## config.mk

```make
export PLATFORM = asap7
export DESIGN_NAME = cpu_reg_bank
export DESIGN_NICKNAME = d
export VERILOG_FILES = /design/src/rtl/cpu_reg_pkg.sv /design/src/rtl/reg_op_unit.sv /design/src/rtl/cpu_reg_bank.sv
export SDC_FILE = /design/constraint.sdc
export NUM_CORES = 1
export LEC_CHECK = 0
export BUFFER_PORTS_ARGS = -buffer_cell BUFx2_ASAP7_75t_R
export CAP_MARGIN = 20
export CORE_MARGIN = 2
export CORE_UTILIZATION = 50
export CORNER = TC
export DETAILED_ROUTE_END_ITERATION = 12
export GPL_ROUTABILITY_DRIVEN = 0
export PLACE_DENSITY = 0.78
export REMOVE_ABC_BUFFERS = 1
export SYNTH_ARGS = -nofsm -noshare
export SYNTH_HDL_FRONTEND = slang
export SYNTH_HIERARCHICAL = 1
export SYNTH_MINIMUM_KEEP_SIZE = 0
export SYNTH_SLANG_ARGS = --single-unit
```

## constraint.sdc

```tcl
# times in ps, capacitances in fF
create_clock -name clk -period 530 [get_ports clk]
set_input_delay 79.5 -clock clk [delete_from_list [all_inputs] [get_ports clk]]
set_output_delay 79.5 -clock clk [all_outputs]
set_load 10 [all_outputs]
```

## src/rtl/cpu_reg_pkg.sv

```systemverilog
// Shared types for the CPU register bank: op codes, default geometry, flag pair.
// Used by both the default build and the REG_BYPASS_EN build.
package cpu_reg_pkg;

  localparam int DEF_WIDTH = 8;
  localparam int DEF_NREGS = 4;

  typedef enum logic [2:0] {
    OP_HOLD = 3'b000,
    OP_LOAD = 3'b001,
    OP_INC  = 3'b010,
    OP_DEC  = 3'b011,
    OP_CLR  = 3'b100,
    OP_SHL  = 3'b101,
    OP_SHR  = 3'b110,
    OP_RSVD = 3'b111
  } op_e;

  typedef struct packed {
    logic z;
    logic c;
  } flags_t;

  function automatic logic op_is_active(op_e op);
    return !(op == OP_HOLD || op == OP_RSVD);
  endfunction

endpackage

```

## src/rtl/reg_op_unit.sv

```systemverilog
// Combinational modify unit: computes the result and carry of one op on a register value.
// Shared by the write path and, in REG_BYPASS_EN builds, the read forwarding path.
module reg_op_unit
  import cpu_reg_pkg::*;
#(
  parameter int WIDTH = DEF_WIDTH
) (
  input  logic [WIDTH-1:0] cur_i,
  input  logic [WIDTH-1:0] wr_data_i,
  input  op_e              op_i,
  output logic [WIDTH-1:0] res_o,
  output logic             c_o,
  output logic             valid_op_o
);

  logic [WIDTH:0] ext_cur;
  assign ext_cur = {1'b0, cur_i};

  always_comb begin
    res_o      = cur_i;
    c_o        = 1'b0;
    valid_op_o = op_is_active(op_i);
    case (op_i)
      OP_LOAD: res_o = wr_data_i;
      // The extra top bit captures carry out / borrow from zero.
      OP_INC:  {c_o, res_o} = ext_cur + (WIDTH+1)'(1);
      OP_DEC:  {c_o, res_o} = ext_cur - (WIDTH+1)'(1);
      OP_CLR:  res_o = '0;
      OP_SHL:  {c_o, res_o} = {cur_i, 1'b0};
      OP_SHR:  {res_o, c_o} = {1'b0, cur_i};
      default: ;
    endcase
  end

endmodule

```

## src/rtl/cpu_reg_bank.sv

```systemverilog
// Parametrised register bank: NREGS x WIDTH, one modify port, two combinational read ports.
// Define REG_BYPASS_EN to forward a same-cycle write result onto matching read ports.
module cpu_reg_bank
  import cpu_reg_pkg::*;
#(
  parameter  int WIDTH = DEF_WIDTH,
  parameter  int NREGS = DEF_NREGS,
  localparam int AW    = $clog2(NREGS)
) (
  input  logic             clk,
  input  logic             rst,
  input  logic             we,
  input  logic [AW-1:0]    wr_addr,
  input  logic [2:0]       wr_op,
  input  logic [WIDTH-1:0] wr_data,
  input  logic [AW-1:0]    rd_a_addr,
  output logic [WIDTH-1:0] rd_a_data,
  input  logic [AW-1:0]    rd_b_addr,
  output logic [WIDTH-1:0] rd_b_data,
  output logic             flag_z,
  output logic             flag_c
);

  logic [NREGS-1:0][WIDTH-1:0] regs_q, regs_d;
  flags_t                      flags_q, flags_d;

  logic             wr_in_rng;
  logic [WIDTH-1:0] cur;
  logic [WIDTH-1:0] res;
  logic             op_c;
  logic             valid_op;
  logic             wr_apply;

  assign wr_in_rng = 32'(wr_addr) < NREGS;
  assign cur       = wr_in_rng ? regs_q[wr_addr] : '0;

  reg_op_unit #(.WIDTH(WIDTH)) u_op (
    .cur_i      (cur),
    .wr_data_i  (wr_data),
    .op_i       (op_e'(wr_op)),
    .res_o      (res),
    .c_o        (op_c),
    .valid_op_o (valid_op)
  );

  // Out-of-range writes leave both the array and the flags untouched.
  assign wr_apply = we & valid_op & wr_in_rng;

  always_comb begin
    regs_d  = regs_q;
    flags_d = flags_q;
    if (wr_apply) begin
      regs_d[wr_addr] = res;
      flags_d.z       = (res == '0);
      flags_d.c       = op_c;
    end
  end

  always_ff @(posedge clk or negedge rst) begin
    if (!rst) begin
      regs_q  <= '0;
      flags_q <= '0;
    end else begin
      regs_q  <= regs_d;
      flags_q <= flags_d;
    end
  end

  assign flag_z = flags_q.z;
  assign flag_c = flags_q.c;

`ifdef REG_BYPASS_EN
  // No forwarding while reset is held: reads must show the cleared array.
  logic wr_fwd;
  assign wr_fwd = wr_apply & rst;
`endif

  logic [1:0][AW-1:0]    rd_addr;
  logic [1:0][WIDTH-1:0] rd_data;

  assign rd_addr   = {rd_b_addr, rd_a_addr};
  assign rd_a_data = rd_data[0];
  assign rd_b_data = rd_data[1];

  for (genvar p = 0; p < 2; p++) begin : g_rd
    logic             in_rng;
    logic [WIDTH-1:0] arr_val;
    assign in_rng  = 32'(rd_addr[p]) < NREGS;
    assign arr_val = in_rng ? regs_q[rd_addr[p]] : '0;
`ifdef REG_BYPASS_EN
    assign rd_data[p] = (wr_fwd && rd_addr[p] == wr_addr) ? res : arr_val;
`else
    assign rd_data[p] = arr_val;
`endif
  end

endmodule

```

==> results of run 1 <==
[where the power goes]
| part | leakage, nW | internal (mW) | total, mW | switching (mW) |
|---|---|---|---|---|
| sequential | 5.70 | 0.0903 | 0.113 | 0.0226 |
| combinational | 28.6 | 0.0878 | 0.202 | 0.114 |
| clock | 0.955 | 0.0256 | 0.0508 | 0.0253 |
| total | 35.3 | 0.204 | 0.366 | 0.162 |
[kinds of logic after synthesis]
logic type | Yosys count | synth area share
AOI/OAI and AO/OA | 150 | 0.326
and+or+nand+nor | 134 | 0.270
buffers and inverters | 75 | 0.108
DFF | 34 | 0.278
xor gates and xnor gates | 5 | 0.0179
other | 1 | 0.000943
[path summary, 6_finish.rpt]
path	startpoint	endpoint	slack (ps)	depth (start not counted)
worst max-delay path	wr_addr[0]	flag_z$_DFFE_PN0P_	62	13
min in group clk	flag_z$_DFFE_PN0P_	flag_z$_DFFE_PN0P_	60	1
worst max register to register	regs_q[8]$_DFFE_PN0P_	flag_z$_DFFE_PN0P_	68	11
worst min-delay path	rst	regs_q[3]$_DFFE_PN0P_	48	1
worst min register to register	flag_z$_DFFE_PN0P_	flag_z$_DFFE_PN0P_	60	1
max in group asynchronous	rst	regs_q[9]$_DFFE_PN0P_	445	1
[sequential cells by signal, indices dropped and copies added (netlist names)]
signal  cells
flag_z      1
flag_c      1
regs_q     32
[metal layers]
metal	track usage	up-vias	share of wire
M7	0	-	0
M6	0	0	0
M5	0.0133	0	0.021
M4	0.0169	16	0.12
M3	0.143	308	0.48
M2	0.176	2169	0.38
M1	-	1488	-
[layout make-up]
type | instances | area (um2) | area share
tie | 34 | 1.49 | 0.0290
timing repair buffer | 49 | 3.75 | 0.0730
tap | 70 | 2.04 | 0.0398
sequential | 34 | 12.9 | 0.251
clock buffer | 8 | 0.816 | 0.0159
multi-input combinational | 289 | 28.5 | 0.555
inverter | 42 | 1.87 | 0.0364
[cells in the final DEF, fill, tap and decap left out]
cell type / synthesis / final
AND2x2: 13 / 13
AND2x4: 1 / 1
AND3x1: 13 / 13
AND3x2: 1 / 1
AND4x1: 15 / 15
AND5x1: 1 / 1
AO21x1: 78 / 78
AO21x2: 8 / 8
AO221x1: 3 / 3
AO222x2: 2 / 2
AO32x1: 7 / 7
AOI21x1: 11 / 11
BUFx10: 0 / 1
BUFx2: 19 / 43
BUFx3: 7 / 12
BUFx8: 0 / 1
DFFASRHQNx1: 34 / 34
INVx1: 41 / 41
INVx3: 1 / 1
NAND2x1: 29 / 29
NAND3x1: 1 / 1
NOR2x1: 34 / 34
NOR3x1: 2 / 2
OA211x2: 26 / 26
OA21x2: 13 / 13
OAI21x1: 2 / 2
OR2x2: 1 / 1
OR3x1: 6 / 6
OR4x1: 16 / 16
OR5x1: 1 / 1
TIEHIx1: 1 / 34
XNOR2x1: 2 / 2
XNOR2x2: 3 / 3
[critical path: cells and delay by family]
| kind | cells | cell delay (ps) |
|---|---|---|
| AOI/OAI and AO/OA | 4 | 100 |
| and+or+nand+nor | 5 | 154 |
| buffers and inverters | 3 | 120 |
| xor gates and xnor gates | 1 | 35 |
[stage by stage]
step	hold slack [ps]	util	area (um2)	cells
2_1_floorplan	54.8	-	44.7	399
4_1_cts	51.0	0.568	51.3	526
3_3_place_gp	61.3	0.559	50.5	518
5_1_grt	50.7	0.568	51.3	526
3_5_place_dp	60.4	0.559	50.5	518
6_report	48.0	0.568	51.3	526
==> flow_summary.yaml, run 1 <==
clock_tree:
  clk_pin_slew_ps: 32
  cts_tree: "done"
  cts_resized: 0
  root_buffer: "BUFx2"
  cts_setup_buffers: 0
  clk_latency_ps: 52
  htree_levels: 2
  cts_inserted_buffers: 5
  cts_num_sinks: 34
  cts_hold_buf: 0
  clk_path_buf_depth: 2
floorplan:
  rows: 35
  die_area_um2: 186
  fp.coreArea_um2: 90.3
  start_util: 0.514
  die_w_um: 13.6
  dieHeight_um: 13.6
  ios: 38
synthesis:
  ys_types: 33
  synth_area_leader_cell: "DFFASRHQNx1"
  synth-seq-cells: 34
  ys_seq_area_frac: 0.278
  synth.avg_cell_area_um2: 0.116
  synthCells: 399
  ys_top_cells_by_area: "DFFASRHQNx1 (28%), AO21x1 (15%), OA211x2 (6.5%), NOR2x1 (6.4%), NAND2x1 (5.5%)"
  syn_area_um2: 46.4
  ys.flop_type: "DFFASRHQNx1"
  synth_top_area_frac: 0.278
  yosysWarningCount: 33
  yosys-top-cells-count: "AO21x1 (78), INVx1 (41), DFFASRHQNx1 (34), NOR2x1 (34), NAND2x1 (29)"
  synth_most_common_cell: "AO21x1"
  ys_async_sr_fraction: 1.00
global_routing:
  grt_pass1_vias: 3568
  grt_usage: 0.0722
  grt_max_degree: 35
  grt_pass1_wl_um: 1770
  overflow: 0
finish:
  final_nets: 475
  drive_gt1_frac: 0.276
  area_growth_syn_to_layout_pct: 10.6
  fillCellCount: 530
  n_antenna_cell: 0
job:
  maxCapViolCount: 0
drt:
  route.detailed.drc: 0
  antenna_left: 0
  wl_m4_um: 130
  drt-initial-drc-count: 198
  routed_wl_um: 1110
  firstDrtPassIters: 4
  vias_per_cell: 7.57
  wire_per_inst_um: 2.11
  vias: 3981
  m3_length_um: 528
  m2_length_um: 426
worst_setup_path:
  cp-end-kind: "flop"
  cp_max_fo: 23
  critPathMaxStageDelay_ps: 51
  cpMaxStageDelayCell: "BUFx3"
  worstPathCellList: "BUFx2 -> BUFx3 -> NAND2x1 -> OA211x2 -> AO21x1 -> BUFx3 -> AND3x1 -> AND3x1 -> XNOR2x2 -> AO221x1 -> OR4x1 -> OR3x1 -> OAI21x1"
  critical_path_class: "input port to flop"
  worstPathArrival_ps: 499
  critPathRequiredTime_ps: 561
  start_kind: "input port"
timing:
  finalSetupViolCount: 0
  fin_crit_sh: 0.882
  worstMarginPinSlew_ps: 156
  layout_min_cycle_time_ps: 468
  finalSetupTns_ps: 0
  skew_ps: 4.56
  slew_headroom: 0.513
  layout_setup_ws_ps: 62.3
  drv_slew: 0
  fmax_ghz: 2.14
  grt_setup_unrepaired: "no"
  hold_viol: 0
placed_design:
  place_ws_ps: 6.49
  dp_hpwl_um: 816
  io_buffers: 37
power_and_ir_drop:
  leakage_nw: 35.3
  power.total_mw: 0.366
  ir_drop_mv: 2.33
  cellPowerDensity_nw_per_um2: 7130
hold_path:
  holdCritPathClass: "input port to asynchronous set/reset pin"
run_status:
  status: "finished clean"
Power figures use the tool's default switching activity.
==> inputs of run 2 (changes only) <==
--- a/config.mk
+++ b/config.mk
@@ -10,6 +10,7 @@
 export CORE_MARGIN = 2
 export CORE_UTILIZATION = 50
 export CORNER = TC
+export CTS_BUF_LIST = BUFx8_ASAP7_75t_R BUFx16f_ASAP7_75t_R
 export DETAILED_ROUTE_END_ITERATION = 12
 export GPL_ROUTABILITY_DRIVEN = 0
 export PLACE_DENSITY = 0.78
==> flow_summary.yaml, run 2 (synthesized netlist as in run 1, its figures left out) <==
run_status:
  status: "finished clean"
clock_tree:
  htree_levels: 2
  root_buffer: "BUFx8"
  cts_num_sinks: 34
  clk_latency_ps: 47
  clk_path_buf_depth: 2
  cts_resized: 0
  cts_inserted_buffers: 5
  cts_setup_buffers: 0
  cts_tree: "done"
  clk_pin_slew_ps: 15
  cts_hold_buf: 0
floorplan:
  fp.coreArea_um2: 90.3
  ios: 38
  dieHeight_um: 13.6
  die_area_um2: 186
  die_w_um: 13.6
  start_util: 0.514
  rows: 35
worst_setup_path:
  worstPathCellList: "BUFx2 -> BUFx3 -> NAND2x1 -> OA211x2 -> AO21x1 -> BUFx3 -> AND3x1 -> AND3x1 -> XNOR2x2 -> AO221x1 -> OR4x1 -> OR3x1 -> OAI21x1"
  cpMaxStageDelayCell: "BUFx3"
  critPathRequiredTime_ps: 557
  start_kind: "input port"
  cp_max_fo: 23
  critPathMaxStageDelay_ps: 50
  ff2ff_setup_slack_ps: 76
  cp-end-kind: "flop"
  rr_endpoint: "flag_z$_DFFE_PN0P_"
  r2r-start: "regs_q[8]$_DFFE_PN0P_"
  reg2reg_depth: 11
  worstPathArrival_ps: 499
  critical_path_class: "input port to flop"
power_and_ir_drop:
  cellPowerDensity_nw_per_um2: 7390
  leakage_nw: 35.8
  switching_power_mw: 0.164
  ir_drop_mv: 2.32
  p_int_mw: 0.218
  pwr-share-comb: 0.530
  seqPwrFrac: 0.298
  p_sw_frac: 0.429
  p_clk_frac: 0.172
timing:
  worstMarginPinSlew_ps: 156
  finalSetupViolCount: 0
  slew_headroom: 0.511
  hold_viol: 0
  fmax_ghz: 2.12
  layout_min_cycle_time_ps: 472
  grt_setup_unrepaired: "no"
  drv_slew: 0
  finalSetupTns_ps: 0
  skew_ps: 2.53
  fin_crit_sh: 0.890
global_routing:
  gr-usage-m4: 0.0169
  overflow: 0
  grt_max_degree: 35
  grt-busiest-layer: "M2"
  m2_usage: 0.176
  grt_pass1_wl_um: 1770
  grt_usage: 0.0722
  grtUsagem3: 0.143
  grt_pass1_vias: 3573
finish:
  final_common_cell: "AO21x1"
  final_area_um2: 51.7
  n_antenna_cell: 0
  final_nets: 475
  area_growth_syn_to_layout_pct: 11.3
  drive_gt1_frac: 0.274
  top_register: "regs_q"
  final_cell_mix: "AO21x1 (78), INVx1 (42), BUFx2 (37)"
  largest_reg_flops: 32
  final_cells: 526
drt:
  vias: 3987
  vias_per_cell: 7.58
  firstDrtPassIters: 4
  route.detailed.drc: 0
  antenna_left: 0
  routed_wl_um: 1110
  m3_length_um: 530
  m2_length_um: 428
  wl_m4_um: 124
  wire_per_inst_um: 2.10
  drt-initial-drc-count: 206
placed_design:
  dp_hpwl_um: 816
  dpl.cell_count: 518
  dpl-instance-area_um2: 50.5
  io_buffers: 37
job:
  maxCapViolCount: 0
hold_path:
  holdCritPathClass: "input port to asynchronous set/reset pin"
## run 2: cell count changes in the layout (fill, tap and decap cells not counted), sizes merged
cell  before  now
BUF       57   55
INV       42   44
## run 2: worst max-delay path: cells and delay by family
family	cells	cell delay (ps)
AOI/OAI and AO/OA	4	100
xor gates and xnor gates	1	35
buffers and inverters	3	121
and+or+nand+nor	5	155
## run 2: layer usage
layer / vias to the layer above / share of wire
M1: 1488 / -
M3: 289 / 0.48
M4: 18 / 0.11
M6: 0 / 0
M5: 0 / 0.019
M2: 2192 / 0.39
M7: - / 0
## run 2: power by group through the flow
stage	Sequential, mW	Combinational (mW)	Clock (mW)
2_1_floorplan	0.112	0.161	0
6_report	0.114	0.202	0.0656
3_5_place_dp	0.115	0.201	0
5_1_grt	0.115	0.211	0.0683
3_3_place_gp	0.114	0.199	0
4_1_cts	0.113	0.202	0.0657
## run 2: worst max-delay path by stage
stage,depth (start not counted),from,to,slack [ps]
finish,13,wr_addr[0],flag_z$_DFFE_PN0P_,58
detailed placement,12,wr_addr[0],flag_z$_DFFE_PN0P_,6
global placement,13,wr_addr[0],flag_z$_DFFE_PN0P_,16
global route,12,wr_addr[0],flag_z$_DFFE_PN0P_,45
floorplan,10,wr_addr[1],flag_z$_DFFE_PN0P_,77
CTS,12,wr_addr[0],flag_z$_DFFE_PN0P_,62
## run 2: final cells by class
cell class	count	area, um2
fill	527	38.7
sequential	34	12.9
timing repair buffer	49	3.75
tap	70	2.04
multi-input combinational	289	28.5
clock buffer	6	1.05
tie	34	1.49
inverter	42	1.87
clock inverter	2	0.102
## run 2: stage by stage
step / util / total power [mW] / hold slack (ps) / setup WS (ps)
after global routing: 0.572 / 0.394 / 60.4 / 45.2
after CTS: 0.572 / 0.381 / 59.7 / 62.3
after global placement: 0.559 / 0.313 / 61.3 / 15.6
final: 0.572 / 0.382 / 55.8 / 58.2
after floorplan: - / 0.273 / 54.8 / 77.2
after detailed placement: 0.559 / 0.316 / 60.4 / 6.49
==> inputs of run 3 (changes only) <==
--- a/config.mk
+++ b/config.mk
@@ -6,8 +6,7 @@
 export NUM_CORES = 1
 export LEC_CHECK = 0
 export BUFFER_PORTS_ARGS = -buffer_cell BUFx2_ASAP7_75t_R
-export CAP_MARGIN = 20
-export CORE_MARGIN = 2
+export CORE_MARGIN = 1
 export CORE_UTILIZATION = 50
 export CORNER = TC
 export CTS_BUF_LIST = BUFx8_ASAP7_75t_R BUFx16f_ASAP7_75t_R
==> flow_summary.yaml, run 3 (synthesized netlist as in run 1, its figures left out) <==
clock_tree:
  cts_inserted_buffers: 5
  clk_latency_ps: 47
  root_buffer: "BUFx8"
  cts_resized: 0
  clk_path_buf_depth: 2
  cts_num_sinks: 34
  cts_tree: "done"
  htree_levels: 2
  clk_pin_slew_ps: 14
  cts_hold_buf: 0
  cts_setup_buffers: 0
finish:
  final_nets: 473
  area_growth_syn_to_layout_pct: 11.1
  n_antenna_cell: 0
  final_cell_mix: "AO21x1 (78), INVx1 (42), BUFx2 (37)"
  top_register: "regs_q"
  largest_reg_flops: 32
  final_common_cell: "AO21x1"
  fillCellCount: 502
  drive_gt1_frac: 0.271
power_and_ir_drop:
  cellPowerDensity_nw_per_um2: 7370
  leakage_nw: 35.7
  ir_drop_mv: 2.05
drt:
  vias_per_cell: 7.41
  m3_length_um: 501
  wl_m4_um: 115
  route.detailed.drc: 0
  firstDrtPassIters: 4
  m2_length_um: 384
  vias: 3881
  wire_per_inst_um: 1.96
  antenna_left: 0
  routed_wl_um: 1030
  drt-initial-drc-count: 110
floorplan:
  rows: 35
  ios: 38
  fp.coreArea_um2: 90.3
  start_util: 0.514
  die_area_um2: 135
  dieHeight_um: 11.6
  die_w_um: 11.6
worst_setup_path:
  ff2ff_setup_slack_ps: 80
  worstPathArrival_ps: 491
  start_kind: "input port"
  worstPathCellList: "BUFx2 -> BUFx6f -> NAND2x1 -> OA211x2 -> AO21x1 -> OR5x1 -> OA21x2 -> OA21x2 -> OR4x1 -> OR4x1 -> OR3x1 -> OAI21x1"
  cpMaxStageDelayCell: "OR5x1"
  cp_max_fo: 22
  crit_path_start: "wr_addr[0]"
  critical_path_class: "input port to flop"
  crit_buf_inv: 2
  critPathMaxStageDelay_ps: 58
  r2r-start: "regs_q[9]$_DFFE_PN0P_"
  cp_top_family: "simple AND/OR/NAND/NOR gates"
  cp-end-kind: "flop"
  critPathRequiredTime_ps: 558
global_routing:
  overflow: 0
  grt_pass1_vias: 3419
  grt_pass1_wl_um: 1650
  grt_usage: 0.0915
  grt_max_degree: 35
timing:
  hold_viol: 0
  fin_hold_ws_ps: 56.6
  finalSetupViolCount: 0
  grt_setup_unrepaired: "no"
  fmax_ghz: 2.16
  fin_crit_sh: 0.875
  drv_slew: 0
  finalSetupTns_ps: 0
  slew_headroom: 0.522
  skew_ps: 2.36
  worstMarginPinSlew_ps: 153
  layout_min_cycle_time_ps: 464
placed_design:
  io_buffers: 37
  dp_hpwl_um: 756
run_status:
  status: "finished clean"
hold_path:
  holdCritPathClass: "input port to asynchronous set/reset pin"
job:
  maxCapViolCount: 0
==> run 3: stage by stage <==
step           worst slack, ps  total power [mW]  cell area (um2)   util  instances
6_report                  66.4             0.380             51.5  0.571        524
2_1_floorplan             77.2             0.273             44.7      -        399
3_3_place_gp              21.7             0.312             50.4  0.558        516
4_1_cts                   71.3             0.379             51.5  0.571        524
5_1_grt                   60.9             0.391             51.5  0.571        524
3_5_place_dp              14.8             0.314             50.4  0.558        516
==> run 3: final cells by class <==
type | instances | area, um2 | share of cell area
flip-flops and latches | 34 | 12.9 | 0.250
multi-input cells | 289 | 28.5 | 0.552
repair buffers | 47 | 3.63 | 0.0704
tie cells | 34 | 1.49 | 0.0289
inverters | 42 | 1.87 | 0.0362
well taps | 70 | 2.04 | 0.0396
clock buffers | 6 | 1.05 | 0.0204
clock inverters | 2 | 0.102 | 0.00198
==> run 3: per-layer routing <==
layer	share of wire	global-route usage
M7	0	0
M6	0	0
M5	0.024	0.0208
M4	0.11	0.0174
M3	0.49	0.182
M2	0.37	0.226
==> run 3: report_power, final <==
| part | switching (mW) | leakage, nW | internal (mW) | total, mW |
|---|---|---|---|---|
| clock network | 0.0262 | 1.51 | 0.0391 | 0.0653 |
| logic | 0.114 | 28.5 | 0.0877 | 0.201 |
| registers | 0.0220 | 5.70 | 0.0911 | 0.113 |
| total | 0.162 | 35.7 | 0.218 | 0.380 |
==> run 3: final timing paths <==
path / end / cells after the start
max: flag_z$_DFFE_PN0P_ / 12
min: regs_q[12]$_DFFE_PN0P_ / 1
max in group asynchronous: regs_q[29]$_DFFE_PN0P_ / 1
min in group clk: flag_z$_DFFE_PN0P_ / 1
min reg2reg: flag_z$_DFFE_PN0P_ / 1
max reg2reg: flag_z$_DFFE_PN0P_ / 11
